Note: the PDK is modified. The flow below ran on IHP SG13G2 with a modified .lib file, in which the cells' delays, pin capacitances and power were randomly rescaled. The results are therefore not those of the original IHP SG13G2. The other PDK files (.lef, .gds, wire RC) are unchanged.

<file path="config.mk">
export PLATFORM = ihp-sg13g2
export DESIGN_NAME = serial_tx
export DESIGN_NICKNAME = d
export VERILOG_FILES = /design/src/rtl/serial_tx.sv
export SDC_FILE = /design/constraint.sdc
export NUM_CORES = 1
export LEC_CHECK = 0
export ABC_AREA = 1
export ABC_CLOCK_PERIOD_IN_PS = 1900
export BUFFER_PORTS_ARGS = -buffer_cell sg13g2_buf_4
export CORE_MARGIN = 30
export CORE_UTILIZATION = 30
export DETAILED_ROUTE_END_ITERATION = 8
export GPL_ROUTABILITY_DRIVEN = 1
export GPL_TIMING_DRIVEN = 0
export LIB_FILES = /design/modified/sg13g2_stdcell_typ_1p20V_25C.lib
export SYNTH_ARGS = -nofsm -noshare
export SYNTH_HDL_FRONTEND = slang
export SYNTH_SLANG_ARGS = --single-unit
</file>
<file path="constraint.sdc">
create_clock -name clk -period 1.9 [get_ports clk]
set_input_delay 0.095 -clock clk [delete_from_list [all_inputs] [get_ports clk]]
set_output_delay 0.095 -clock clk [all_outputs]
set_load 0.02 [all_outputs]
</file>
<file path="src/rtl/serial_tx.sv">
// Serial flit transmitter: start bit, LSB-first data, optional even parity, stop bit.
// Each bit is held for CLKS_PER_BIT cycles; tx, busy and done all come straight from flops.
`ifndef PAYLOAD_SIZE
`define PAYLOAD_SIZE 8
`endif
`ifndef ADDR_SZ
`define ADDR_SZ 4
`endif

module serial_tx #(
    parameter int FLIT_W       = `PAYLOAD_SIZE + `ADDR_SZ,
    parameter int CLKS_PER_BIT = 1,
    parameter int PARITY_EN    = 0
) (
    input  logic              clk,
    input  logic              reset,
    input  logic [FLIT_W-1:0] item_in,
    input  logic              ena,
    output logic              busy,
    output logic              tx,
    output logic              done
);

    localparam int IDX_W = (FLIT_W > 1) ? $clog2(FLIT_W) : 1;
    localparam logic [7:0]       CNT_RELOAD = 8'(CLKS_PER_BIT - 1);
    localparam logic [IDX_W-1:0] IDX_LAST   = IDX_W'(FLIT_W - 1);

    typedef enum logic [2:0] {
        IDLE   = 3'd0,
        START  = 3'd1,
        DATA   = 3'd2,
        PARITY = 3'd3,
        STOP   = 3'd4
    } state_t;

    state_t            state_q, state_d;
    logic [7:0]        cnt_q, cnt_d;
    logic [IDX_W-1:0]  idx_q, idx_d;
    logic [FLIT_W-1:0] shreg_q, shreg_d;
    logic              par_q, par_d;
    logic              tx_q, tx_d;
    logic              busy_q, busy_d;
    logic              done_q, done_d;
    logic              bit_end;

    always_ff @(posedge clk) begin
        if (reset) begin
            state_q <= IDLE;
            cnt_q   <= '0;
            idx_q   <= '0;
            shreg_q <= '0;
            par_q   <= 1'b0;
            tx_q    <= 1'b1;
            busy_q  <= 1'b0;
            done_q  <= 1'b0;
        end else begin
            state_q <= state_d;
            cnt_q   <= cnt_d;
            idx_q   <= idx_d;
            shreg_q <= shreg_d;
            par_q   <= par_d;
            tx_q    <= tx_d;
            busy_q  <= busy_d;
            done_q  <= done_d;
        end
    end

    always_comb begin
        state_d = state_q;
        cnt_d   = cnt_q;
        idx_d   = idx_q;
        shreg_d = shreg_q;
        par_d   = par_q;
        bit_end = (cnt_q == 8'd0);
        if (state_q != IDLE && !bit_end) begin
            cnt_d = cnt_q - 1'b1;
        end
        case (state_q)
            IDLE: begin
                // The flit and its parity are captured here so later item_in changes cannot leak in.
                if (ena) begin
                    state_d = START;
                    cnt_d   = CNT_RELOAD;
                    idx_d   = '0;
                    shreg_d = item_in;
                    par_d   = ^item_in;
                end
            end
            START: begin
                if (bit_end) begin
                    state_d = DATA;
                    cnt_d   = CNT_RELOAD;
                end
            end
            DATA: begin
                if (bit_end) begin
                    cnt_d   = CNT_RELOAD;
                    shreg_d = shreg_q >> 1;
                    if (idx_q == IDX_LAST) begin
                        state_d = (PARITY_EN != 0) ? PARITY : STOP;
                    end else begin
                        idx_d = idx_q + 1'b1;
                    end
                end
            end
            PARITY: begin
                if (bit_end) begin
                    state_d = STOP;
                    cnt_d   = CNT_RELOAD;
                end
            end
            STOP: begin
                if (bit_end) begin
                    state_d = IDLE;
                end
            end
            default: state_d = IDLE;
        endcase
    end

    // Outputs are derived from the next state so the registered values line up with state_q.
    always_comb begin
        tx_d = 1'b1;
        case (state_d)
            START:   tx_d = 1'b0;
            DATA:    tx_d = shreg_d[0];
            PARITY:  tx_d = par_d;
            default: tx_d = 1'b1;
        endcase
        busy_d = (state_d != IDLE);
        done_d = (state_d == STOP) && (cnt_d == 8'd0);
    end

    assign tx   = tx_q;
    assign busy = busy_q;
    assign done = done_q;

endmodule

</file>
<file path="ihp-sg13g2_excerpts/config.mk">
# From ihp-sg13g2/config.mk (excerpt)
# A value set with ?= is a default, which the design's own settings replace.
export DONT_USE_CELLS += \
sg13g2_lgcp_1 \
sg13g2_sighold \
sg13g2_slgcp_1 \
sg13g2_dfrbp_2
export CORE_MARGIN ?= 17.5
export PLACE_DENSITY ?= 0.65
export MIN_ROUTING_LAYER    ?= Metal2
export MAX_ROUTING_LAYER    ?= Metal5
</file>
<file path="ihp-sg13g2_excerpts/tech.lef">
# From ihp-sg13g2/lef/sg13g2_tech.lef (excerpt)
LAYER Metal2
  TYPE ROUTING ;
  DIRECTION VERTICAL ;
  PITCH 0.48 ;
  WIDTH 0.20 ;
END Metal2
LAYER Metal3
  TYPE ROUTING ;
  DIRECTION HORIZONTAL ;
  PITCH 0.42 ;
  WIDTH 0.20 ;
END Metal3
LAYER Metal4
  TYPE ROUTING ;
  DIRECTION VERTICAL ;
  PITCH 0.48 ;
  WIDTH 0.20 ;
END Metal4
LAYER Metal5
  TYPE ROUTING ;
  DIRECTION HORIZONTAL ;
  PITCH 0.42 ;
  WIDTH 0.20 ;
END Metal5
# From ihp-sg13g2/lef/sg13g2_stdcell.lef (excerpt)
SITE CoreSite
  CLASS CORE ;
  SIZE 0.48 BY 3.78 ;
END CoreSite
</file>
<file path="ihp-sg13g2_excerpts/setRC.tcl">
# From ihp-sg13g2/setRC.tcl (excerpt)
# Resistance in kohm and capacitance in pF, per um of wire. Final timing uses extracted values instead.
set_layer_rc -layer Metal2 -resistance 2.53519E-03 -capacitance 1.69121E-04
set_layer_rc -layer Metal3 -resistance 1.54329E-03 -capacitance 1.82832E-04
set_layer_rc -layer Metal4 -resistance 6.31424E-04 -capacitance 1.66454E-04
set_layer_rc -layer Metal5 -resistance 6.84051E-04 -capacitance 8.57431E-05
set_wire_rc -signal -resistance 2.07259E-03 -capacitance 1.73072E-04
set_wire_rc -clock -resistance 2.48603E-03 -capacitance 1.44812E-04
</file>
<file path="ihp-sg13g2_excerpts/modified/cells.lib">
/* modified .lib (not the original values) */
/* An excerpt, not the whole library; the values are the modified ones that the flow read. Cells:
   for some kinds of gate, the type with the most total area after synthesis (run 1). It also covers
   part of the worst setup path after layout (run 1). Delay tables are given for some arcs of that
   path, cut to the rows and columns near its slews and loads. Of an arc's conditions, only those
   that set its delay on the path are kept. The other tables are samples, cut to their first index
   points. Everything else is left out. */
/* /design/modified/sg13g2_stdcell_typ_1p20V_25C.lib (modified) */
library (sg13g2_stdcell_typ_1p20V_25C) {
  delay_model : table_lookup;
  capacitive_load_unit (1,pf);
  leakage_power_unit : "1pW";
  time_unit : "1ns";
  voltage_unit : "1V";
  input_threshold_pct_fall : 50;
  input_threshold_pct_rise : 50;
  nom_voltage : 1.2;
  output_threshold_pct_fall : 50;
  output_threshold_pct_rise : 50;
  slew_lower_threshold_pct_fall : 20;
  slew_lower_threshold_pct_rise : 20;
  slew_upper_threshold_pct_fall : 80;
  slew_upper_threshold_pct_rise : 80;
  power_lut_template (POWER_7x7ds1) {
    variable_1 : input_transition_time;
    variable_2 : total_output_net_capacitance;
  }
  lu_table_template (TIMING_DELAY_7x7ds1) {
    variable_1 : input_net_transition;
    variable_2 : total_output_net_capacitance;
  }
  power_lut_template (passive_POWER_7x1ds1) {
    variable_1 : input_transition_time;
  }
  cell (sg13g2_a21oi_1) {
    area : 9.072;
    cell_leakage_power : 193.466;
    pin (Y) {
      direction : "output";
      function : "!((A1*A2)+B1)";
      max_capacitance : 0.3;
      timing () {
        related_pin : "B1";
        timing_sense : negative_unate;
        timing_type : combinational;
        when : "(A1 * !A2)";
        cell_rise (TIMING_DELAY_7x7ds1) {
          index_1 ("0.0186, 0.0966");
          index_2 ("0.001, 0.0234, 0.039");
          values ( \
            "0.0548722, 0.220574, 0.33289", \
            "0.088628, 0.264268, 0.376892" \
          );
        }
      }
      internal_power () {
        related_pin : "B1";
        rise_power (POWER_7x7ds1) {
          index_1 ("0.0186, 0.0966");
          index_2 ("0.001, 0.0234");
          values ( \
            "0.00317488, 0.00380834", \
            "0.00309073, 0.00345601" \
          );
        }
      }
    }
    pin (A1) {
      direction : "input";
      capacitance : 0.00400851;
    }
    pin (A2) {
      direction : "input";
      capacitance : 0.00405582;
    }
    pin (B1) {
      direction : "input";
      capacitance : 0.00382813;
    }
  }
  cell (sg13g2_buf_1) {
    area : 7.2576;
    cell_leakage_power : 255.935;
    pin (X) {
      direction : "output";
      function : "A";
      max_capacitance : 0.3;
      timing () {
        related_pin : "A";
        timing_sense : positive_unate;
        timing_type : combinational;
        cell_fall (TIMING_DELAY_7x7ds1) {
          index_1 ("0.0966, 0.174");
          index_2 ("0.001, 0.0234");
          values ( \
            "0.0897554, 0.149243", \
            "0.110692, 0.171637" \
          );
        }
      }
    }
    pin (A) {
      direction : "input";
      capacitance : 0.00307821;
    }
  }
  cell (sg13g2_dfrbpq_1) {
    area : 48.9888;
    cell_leakage_power : 934.244;
    pin (Q) {
      direction : "output";
      function : "IQ";
      max_capacitance : 0.3;
    }
    pin (CLK) {
      direction : "input";
      capacitance : 0.00282507;
      internal_power () {
        rise_power (passive_POWER_7x1ds1) {
          index_1 ("0.0186, 0.0966, 0.174");
          values ( \
            "0.0150236, 0.0144983, 0.0145342" \
          );
        }
      }
    }
    pin (D) {
      direction : "input";
      capacitance : 0.00144801;
    }
    pin (RESET_B) {
      direction : "input";
      capacitance : 0.00518839;
    }
    ff (IQ,IQN) {
      clear : "RESET_B'";
      clocked_on : "CLK";
      next_state : "D";
    }
  }
  cell (sg13g2_dfrbpq_2) {
    area : 50.8032;
    pin (Q) {
      direction : "output";
      function : "IQ";
      max_capacitance : 0.6;
      timing () {
        related_pin : "CLK";
        timing_sense : non_unate;
        timing_type : rising_edge;
        cell_fall (TIMING_DELAY_7x7ds1) {
          index_1 ("0.0186, 0.0966");
          index_2 ("0.001, 0.0468");
          values ( \
            "0.190147, 0.261253", \
            "0.232985, 0.304008" \
          );
        }
      }
    }
    pin (CLK) {
      direction : "input";
      capacitance : 0.00283464;
    }
    pin (D) {
      direction : "input";
      capacitance : 0.00145175;
    }
    pin (RESET_B) {
      direction : "input";
      capacitance : 0.00523333;
    }
    ff (IQ,IQN) {
      clear : "RESET_B'";
      clocked_on : "CLK";
      next_state : "D";
    }
  }
  cell (sg13g2_inv_1) {
    area : 5.4432;
    cell_leakage_power : 105.845;
    pin (Y) {
      direction : "output";
      function : "!(A)";
      max_capacitance : 0.3;
      timing () {
        related_pin : "A";
        timing_sense : negative_unate;
        timing_type : combinational;
        cell_rise (TIMING_DELAY_7x7ds1) {
          index_1 ("0.0186, 0.0966");
          index_2 ("0.001, 0.0234");
          values ( \
            "0.0345487, 0.142627", \
            "0.0669201, 0.213997" \
          );
        }
      }
    }
    pin (A) {
      direction : "input";
      capacitance : 0.00275275;
    }
  }
  cell (sg13g2_nand2_1) {
    area : 7.2576;
    cell_leakage_power : 112.119;
    pin (Y) {
      direction : "output";
      function : "!(A*B)";
      max_capacitance : 0.3;
      internal_power () {
        related_pin : "B";
        rise_power (POWER_7x7ds1) {
          index_1 ("0.0186, 0.0966");
          index_2 ("0.001, 0.0234, 0.039");
          values ( \
            "0.0028005, 0.00301232, 0.00297688", \
            "0.00258148, 0.00281688, 0.00282434" \
          );
        }
      }
    }
    pin (A) {
      direction : "input";
      capacitance : 0.00282821;
    }
    pin (B) {
      direction : "input";
      capacitance : 0.00291856;
    }
  }
  cell (sg13g2_nand2_2) {
    area : 10.8864;
    pin (Y) {
      direction : "output";
      function : "!(A*B)";
      max_capacitance : 0.6;
      timing () {
        related_pin : "A";
        timing_sense : negative_unate;
        timing_type : combinational;
        cell_fall (TIMING_DELAY_7x7ds1) {
          index_1 ("0.0966, 0.174");
          index_2 ("0.001, 0.0468");
          values ( \
            "0.078836, 0.275214", \
            "0.0979442, 0.333466" \
          );
        }
      }
    }
    pin (A) {
      direction : "input";
      capacitance : 0.00547979;
    }
    pin (B) {
      direction : "input";
      capacitance : 0.00559887;
    }
  }
  cell (sg13g2_nor2_1) {
    area : 7.2576;
    cell_leakage_power : 109.459;
    pin (Y) {
      direction : "output";
      function : "!(A+B)";
      max_capacitance : 0.3;
    }
    pin (A) {
      direction : "input";
      capacitance : 0.00395288;
    }
    pin (B) {
      direction : "input";
      capacitance : 0.00379478;
    }
  }
  cell (sg13g2_nor3_2) {
    area : 16.3296;
    pin (Y) {
      direction : "output";
      function : "!(A+B+C)";
      max_capacitance : 0.6;
      timing () {
        related_pin : "B";
        timing_sense : negative_unate;
        timing_type : combinational;
        cell_rise (TIMING_DELAY_7x7ds1) {
          index_1 ("0.0186, 0.0966, 0.174");
          index_2 ("0.001, 0.0468");
          values ( \
            "0.0854007, 0.355601", \
            "0.117802, 0.394004", \
            "0.137023, 0.428571" \
          );
        }
      }
    }
    pin (A) {
      direction : "input";
      capacitance : 0.0074876;
    }
    pin (B) {
      direction : "input";
      capacitance : 0.00747734;
    }
    pin (C) {
      direction : "input";
      capacitance : 0.0072434;
    }
  }
  cell (sg13g2_o21ai_1) {
    area : 9.072;
    cell_leakage_power : 184.894;
    pin (Y) {
      direction : "output";
      function : "!((A1+A2)*B1)";
      max_capacitance : 0.3;
      timing () {
        related_pin : "A1";
        timing_sense : negative_unate;
        timing_type : combinational;
        cell_rise (TIMING_DELAY_7x7ds1) {
          index_1 ("0.0186, 0.0966, 0.174");
          index_2 ("0.001, 0.0234");
          values ( \
            "0.0735256, 0.24599", \
            "0.104883, 0.281635", \
            "0.125272, 0.312142" \
          );
        }
      }
    }
    pin (A1) {
      direction : "input";
      capacitance : 0.00404586;
    }
    pin (A2) {
      direction : "input";
      capacitance : 0.00400872;
    }
    pin (B1) {
      direction : "input";
      capacitance : 0.00385156;
    }
  }
  cell (sg13g2_tiehi) {
    area : 7.2576;
    cell_leakage_power : 90.0025;
    pin (L_HI) {
      direction : "output";
      function : "1";
    }
  }
  cell (sg13g2_xnor2_1) {
    area : 14.5152;
    cell_leakage_power : 305.784;
    pin (Y) {
      direction : "output";
      function : "!(A^B)";
      max_capacitance : 0.3;
      timing () {
        related_pin : "A";
        timing_sense : non_unate;
        timing_type : combinational;
        cell_rise (TIMING_DELAY_7x7ds1) {
          index_1 ("0.0186, 0.0966, 0.174");
          index_2 ("0.001, 0.0234, 0.039");
          values ( \
            "0.0783304, 0.268438, 0.39794", \
            "0.11799, 0.31476, 0.444786", \
            "0.142628, 0.354768, 0.485918" \
          );
        }
      }
    }
    pin (A) {
      direction : "input";
      capacitance : 0.00640884;
    }
    pin (B) {
      direction : "input";
      capacitance : 0.00580067;
    }
  }
}
</file>
Results with the modified .lib:
The excerpt's cells in the synthesized netlist (run 1)
instances and area
  library cell     number  area of all instances (sq um)
  dfrbpq_1         31      1,518.7
  a21oi_1          22      199.6
  nand2_1          27      196.0
  nor2_1           23      166.9
  xnor2_1          11      159.7
  o21ai_1          11      99.8
  inv_1            14      76.2
  nor3_2           3       49.0
  buf_1            6       43.5
  nand2_2          4       43.5
  tiehi            1       7.3
  other types (8)  42      409.6
  all cells        195     2,969.7

Cell delays on the worst setup path of the routed design (run 1)
Extracted parasitics: loads include the wires, and delays are computed at the effective capacitance, not at the whole load.

launch
  path type = register to register
  launch clock arrival = 0.2438 ns

arc by arc
  library cell  arc       transitions   input wire delay (ns)  slew at the input (ns)  fanout  load capacitance (pF)  arc delay (ns)
  dfrbpq_2      CLK -> Q  rise -> fall  0.0000                 0.0379                  3       0.0190                 0.2285
  nor2_2        A -> Y    fall -> rise  0.0004                 0.0476                  2       0.0134                 0.1143
  nand2_2       B -> Y    rise -> fall  0.0002                 0.0980                  4       0.0221                 0.1776
  buf_1         A -> X    fall -> fall  0.0002                 0.1338                  1       0.0046                 0.1095
  o21ai_1       A1 -> Y   fall -> rise  0.0000                 0.0294                  2       0.0155                 0.1899
  buf_2         A -> X    rise -> rise  0.0001                 0.2065                  2       0.0255                 0.1723
  nor2_2        B -> Y    rise -> fall  0.0005                 0.0696                  3       0.0187                 0.0854
  a21oi_1       B1 -> Y   fall -> rise  0.0001                 0.0779                  2       0.0104                 0.1532
  nand2_2       A -> Y    rise -> fall  0.0001                 0.1422                  1       0.0089                 0.1281
  nor3_2        C -> Y    fall -> rise  0.0002                 0.0930                  1       0.0080                 0.1333
  nand2_2       B -> Y    rise -> fall  0.0001                 0.1330                  1       0.0110                 0.1458
  nor3_2        B -> Y    fall -> rise  0.0002                 0.0913                  1       0.0028                 0.1267

end of the path
  data arrival time = 2.0104 ns
  required time = 1.9914 ns
  slack = -0.0190 ns

Results with the modified .lib:
==> reports/qor.yml, run 1 <==
critical_path:
  r2r-start: "cnt_q[3]"
  arrival_ns: 2.01
  crit_buf_inv: 2
  worstPathRequired_ns: 1.99
  critPathKind: "flop to flop"
  worstPathCellList: "nor2_2, nand2_2, buf_1, o21ai_1, buf_2, nor2_2, a21oi_1, nand2_2, nor3_2, nand2_2, nor3_2"
  cpMaxStageDelayCell: "dfrbpq_2"
  crit_family: "simple AND/OR/NAND/NOR gates"
  start_kind: "flop"
  ff2ff_path_depth: 11
  cp_max_fo: 4
  rr_endpoint: "done"
  crit_top_cell: "nand2_2"
  endpoint_kind: "flop"
  rrSetupSlack_ns: -0.02
  cp_slowest_stage_delay_ns: 0.23
floorplan:
  nWellTaps: 0
  ios: 18
  die_h_um: 160
  die_area_um2: 25400
  die_x_um: 160
  initial_utilization_pct: 30.6
  core_region_area_um2: 9720
  num_rows: 26
timing:
  worst_slack_ns: -0.0190
  period_share_pct: 101
  rsz0062_at_grt: "true"
  final-setup-viol-count: 1
  fin_hold_ws_ns: 0.118
  drv_fanout: 0
  worst_pin_slew_ns: 0.301
  max_freq_mhz: 521
  finClkSkew_ns: 0.00587
  relSlewSlack_pct: 88.0
  fin_setup_tns_ns: -0.0190
  report.final.slew_viol_count: 0
  fin_crit_ns: 1.92
  finalHoldViolCount: 0
power:
  p_leak_nw: 598
  power_density_nw_per_um2: 841
  vdd.ir_drop.worst_v: 0.00825
yosys:
  netlist_area_um2: 2970
  ys_types: 19
  synth_top_area_share_pct: 51.1
  ys_seq_area_share_pct: 51.1
  yosysWarnings: 1
  synth_top_area_cell: "dfrbpq_1"
  synth_top_cells_by_area: "dfrbpq_1, a21oi_1, nand2_1"
  synth_seq_cells: 31
  syn_inst: 195
  post_synth.cell_area_avg_um2: 15.2
final_layout:
  drive_above_1_share_pct: 25.2
  diodes: 0
  area_growth_pct: 29.9
  fillers: 642
  multi_input_area_um2: 1390
  final_cell_mix: "tiehi, dfrbpq_1, buf_4"
  seq_area_um2: 1520
  fin_nets: 290
  final_common_cell: "tiehi"
global_routing:
  grt.total_usage_pct: 2.95
  grt_pass1_vias: 1468
  grt.overflow.total: 0
  grt_pass1_wl_um: 8490
  antenna_found_initial: 0
  grt_max_degree: 9
min_path:
  min_to: "shreg_q[11]"
  min_path_cells: 3
  hp-start: "item_in[11]"
  hp-class: "input port to flop"
cts:
  clock-sinks: 31
  worstSkewPairLatency_ns: 0.25
  htree_num_levels: 3
  cts_root_buf: "buf_4"
  clk_pin_slew_ns: 0.04
  cts_tree: "built"
  numCtsBuffers: 9
  clk_path_buf_depth: 2
  cts_hold_buffers: 0
drt:
  wl_um: 5600
  ant_nets: 0
  drt_iter0_drc: 99
  drcViolationCount: 0
  wl_per_cell_um: 20.4
  vias: 1453
  via_per_inst: 5.30
  first_pass_iters: 4
job:
  maxCapViolations: 0
placement:
  dp_hpwl_um: 4160
  place_ws_ns: -0.212
  gp_congestion: 0.510
  io_buffers: 16
run_status:
  failed_checks: "negative setup slack"
  status: "finished with violations"
cell families after synthesis:
group / synth area share, %
flops: 51.1
buf+inv: 4.77
compound gates: 14.5
simple gates: 23.5
xor+xnor: 5.87
other cells: 0.244
state kept, by name, summed over array words and instances, names as in the netlist:
| name | cells |
|---|---|
| shreg_q | 12 |
| cnt_q | 8 |
| idx_q | 4 |
| state_q | 3 |
| busy | 1 |
| done | 1 |
| par_q | 1 |
| tx | 1 |
tightest hold or removal path, delay by kind of cell:
family,cells,cell delay (ns)
AOI/OAI and AO/OA,1,0.10
and+or+nand+nor,1,0.06
buffers and inverters,1,0.07
repair_timing:
| item | in CTS | in global routing |
|---|---|---|
| setup buffers | 5 | 12 |
| gates resized for setup | 8 | 23 |
| pin swaps | 4 | 18 |
| setup endpoints to repair | 14 | 5 |
how the worst max path moves through the flow:
stage | end | depth (start not counted) | startpoint | slack, ns
floorplan | idx_q[3] | 11 | cnt_q[0] | 0.15
global placement | idx_q[3] | 9 | state_q[2] | -0.27
detailed placement | idx_q[3] | 10 | state_q[2] | -0.21
CTS | done | 9 | cnt_q[5] | -0.0006
global route | done | 11 | cnt_q[3] | -0.14
finish | done | 11 | cnt_q[3] | -0.02
cell type report:
cell class | instances | share of cell area (%)
sequential | 31 | 39.5
clock buffer | 10 | 3.57
inverter | 17 | 2.82
timing repair buffer | 39 | 11.1
multi-input combinational | 140 | 36.1
buffer | 6 | 1.13
tie | 31 | 5.83
power by group:
part / total (mW) / switching, mW / internal, mW
Combinational: 1.31 / 0.717 / 0.594
Sequential: 1.57 / 0.0756 / 1.49
Clock: 0.366 / 0.166 / 0.200
Total: 3.25 / 0.959 / 2.29
metal layers:
layer	vias to the layer above	GRT usage [%]	routed length, um
Metal1	800	-	-
Metal2	628	6.66	2910
Metal3	25	5.27	2560
Metal4	0	0	118
Metal5	-	0	0
metrics by stage:
step	cell area [um^2]	power [mW]	instances	util [%]
6_report	3860	3.25	274	39.7
5_1_grt	3860	3.39	274	39.7
4_1_cts	3670	3.00	262	37.8
3_5_place_dp	3460	2.56	247	35.6
3_3_place_gp	3420	2.52	241	35.2
2_1_floorplan	3190	2.33	225	-
synth_stat cells, drive strengths merged:
| cell | number |
|---|---|
| nor3 | 10 |
| dfrbpq | 31 |
| nor2b | 9 |
| inv | 17 |
| nand2 | 31 |
| a21oi | 22 |
| nand3 | 4 |
| o21ai | 11 |
| xnor2 | 11 |
| xor2 | 1 |
| buf | 6 |
| nand2b | 2 |
| tiehi | 1 |
| a22oi | 12 |
| nor2 | 27 |
Power figures use the tool's default switching activity.
==> run 2, diff against run 1 <==
- REMOVE_ABC_BUFFERS: default -> 1
Results with the modified .lib:
==> run 2 against run 1 <==
  * The flow now finishes without violations
  * Clock skew barely moved
  * Non-clock buffer count grew 5
  * Worst setup slack gained 0.093 ns
  * Cell area up 1.6%
  * Core utilization grew 0.65 points
  * Global-route usage hardly changed
  * Via count rose by 0.76%
  * Cell count is 1.8% higher
  * Flip-flop and latch count is the same
  * Die area stayed put
  * Register-to-register slack improved by 0.09 ns
  * Sequential share of layout area is 0.41 points lower
  * Largest power group unchanged
==> reports/qor.yml, run 2 (synthesized netlist as in run 1, its figures left out) <==
power:
  p_sw_mw: 0.973  # +1.4%
  power_frac_seq_pct: 47.9  # -0.4 points
  comb_power_share_pct: 41.1  # +0.7 points
  clkPwrFrac_pct: 11.0  # -0.3 points
  power_density_nw_per_um2: 837  # -0.47%
  vdd.ir_drop.worst_v: 0.00503  # -39%
  p_leak_nw: 593  # -0.77%
  p_sw_share_pct: 29.6  # +0.082 points
  p_int_mw: 2.31  # +1.0%
floorplan:
  ios: 18  # unchanged
  die_area_um2: 25400  # unchanged
  die_h_um: 160  # unchanged
  initial_utilization_pct: 30.6  # unchanged
  die_x_um: 160  # unchanged
  nWellTaps: 0  # unchanged
  num_rows: 26  # unchanged
  core_region_area_um2: 9720  # unchanged
min_path:
  hp-class: "input port to flop"
  hp-start: "item_in[11]"
  min_path_cells: 3  # unchanged
  min_to: "shreg_q[11]"
cts:
  worstSkewPairLatency_ns: 0.25  # about the same
  cts_root_buf: "buf_4"
  clk_pin_slew_ns: 0.04  # about the same
  clock-sinks: 31  # unchanged
  numCtsBuffers: 9  # unchanged
  clk_path_buf_depth: 2  # unchanged
  cts_hold_buffers: 0  # unchanged
  cts_tree: "built"
  htree_num_levels: 3  # unchanged
global_routing:
  grt.total_usage_pct: 2.93  # -0.015 points
  grt.overflow.total: 0  # unchanged
  grt_pass1_vias: 1476  # +0.54%
  grt_max_degree: 9  # unchanged
  antenna_found_initial: 0  # unchanged
  grt_pass1_wl_um: 8460  # -0.33%
job:
  maxCapViolations: 0  # unchanged
final_layout:
  final_common_cell: "tiehi"
  drive_above_1_share_pct: 26.9  # +1.7 points
  area_growth_pct: 32.1
  largest_register_ffs: 12  # unchanged
  final_cell_mix: "tiehi, buf_1, buf_4"
  fin_nets: 295  # +1.7%
  top_register: "shreg_q"
  final_core_utilization_pct: 40.4  # +0.65 points
  seq_area_um2: 1530  # +0.60%
  multi_input_area_um2: 1380  # -0.52%
  fillers: 651  # +1.4%
  reg_top3: "shreg_q (12), cnt_q (8), idx_q (4)"
  diodes: 0  # unchanged
  fin_cells: 279  # +1.8%
drt:
  wl_um: 5580  # -0.25%
  drcViolationCount: 0  # unchanged
  wl_per_cell_um: 20.0  # -2.0%
  first_pass_iters: 4  # unchanged
  ant_nets: 0  # unchanged
  via_per_inst: 5.25  # -1.0%
  drt_iter0_drc: 92  # -7.1%
  vias: 1464  # +0.76%
placement:
  dpl.cell_count: 249  # +0.81%
  dp_hpwl_um: 3940  # -5.2%
  place_ws_ns: -0.537  # -0.324 ns
  io_buffers: 17  # +1
  gp_congestion: 0.511  # +0.29%
critical_path:
  critPathKind: "flop to flop"
  rrSetupSlack_ns: 0.07  # +0.09 ns
  rr_endpoint: "done"
  cp_max_fo: 6  # +2
  ff2ff_path_depth: 12  # +1
  worstPathRequired_ns: 1.98  # about the same
  arrival_ns: 1.91  # -0.10 ns
  start_kind: "flop"
  endpoint_kind: "flop"
  r2r-start: "cnt_q[0]"
run_status:
  status: "finished clean"
timing:
  final-setup-viol-count: 0  # -1
  fin_crit_ns: 1.83  # -0.0930 ns
  report.final.slew_viol_count: 0  # unchanged
  finalHoldViolCount: 0  # unchanged
  fin_hold_ws_ns: 0.114  # -0.00473 ns
  worst_pin_slew_ns: 0.236  # -0.0653 ns
  max_freq_mhz: 548  # +5.1%
  relSlewSlack_pct: 90.6  # +2.6 points
  finClkSkew_ns: 0.00585  # -0.0000180 ns
  worst_slack_ns: 0.0740  # +0.0930 ns
  drv_fanout: 0  # unchanged
  period_share_pct: 96.1  # -4.9 points
run 2: cell types whose count changed in the layout (fill, tap and decap cells not counted), sizes merged:
cell / previous run / this run
buf: 55 / 60
run 2: worst max path at each step:
stage	startpoint	to	cells past startpoint
floorplan	cnt_q[0]	idx_q[3]	11
global placement	state_q[2]	idx_q[3]	9
detailed placement	state_q[2]	idx_q[3]	13
CTS	state_q[2]	idx_q[3]	12
global route	cnt_q[0]	done	12
finish	cnt_q[0]	done	12
run 2: through the flow:
stage / TNS (ns) / area, um^2 / power [mW]
global placement: -6.67 / 3390 / 2.51
finish: 0 / 3920 / 3.29
global route: -0.0818 / 3920 / 3.44
detailed placement: -2.83 / 3490 / 2.56
CTS: 0 / 3790 / 3.10
floorplan: -0.862 / 3140 / 2.31
run 2: area by class of cell:
| class | instances | area share, % |
|---|---|---|
| repair buffers | 50 | 13.4 |
| inverters | 17 | 2.96 |
| clock buffers | 10 | 3.52 |
| tie cells | 31 | 5.74 |
| multi-input cells | 140 | 35.3 |
| flip-flops and latches | 31 | 39.1 |
run 2: worst max-delay path, cell delays in order (launching register included):
cell      delay, ns
dfrbpq_2       0.27
nor2_2         0.08
nand2_2        0.09
buf_1          0.12
o21ai_1        0.08
buf_2          0.11
nor2_2         0.15
nand2_2        0.16
nor2b_1        0.16
nor2_1         0.10
nor2_1         0.10
nand2_1        0.12
nor3_1         0.12
run 2: repair_timing:
item / in CTS / in global routing
endpoints found under the setup margin: 14 / 6
setup buffers: 14 / 9
resized for setup: 21 / 23
pin swaps: 10 / 17
gates cloned: 0 / 0
run 2: metal layers:
metal / wire length, um / share of wire, % / global-route usage (%)
Metal4: 78 / 1.4 / 0
Metal2: 2920 / 52 / 6.50
Metal5: 0 / 0 / 0
Metal3: 2580 / 46 / 5.34
run 2: power by group through the flow:
stage | Combinational (mW) | Sequential, mW | Clock (mW)
after floorplan | 0.747 | 1.57 | 0
after CTS | 1.16 | 1.56 | 0.373
final | 1.35 | 1.57 | 0.362
after global routing | 1.46 | 1.58 | 0.397
after global placement | 0.945 | 1.57 | 0
after detailed placement | 0.987 | 1.57 | 0
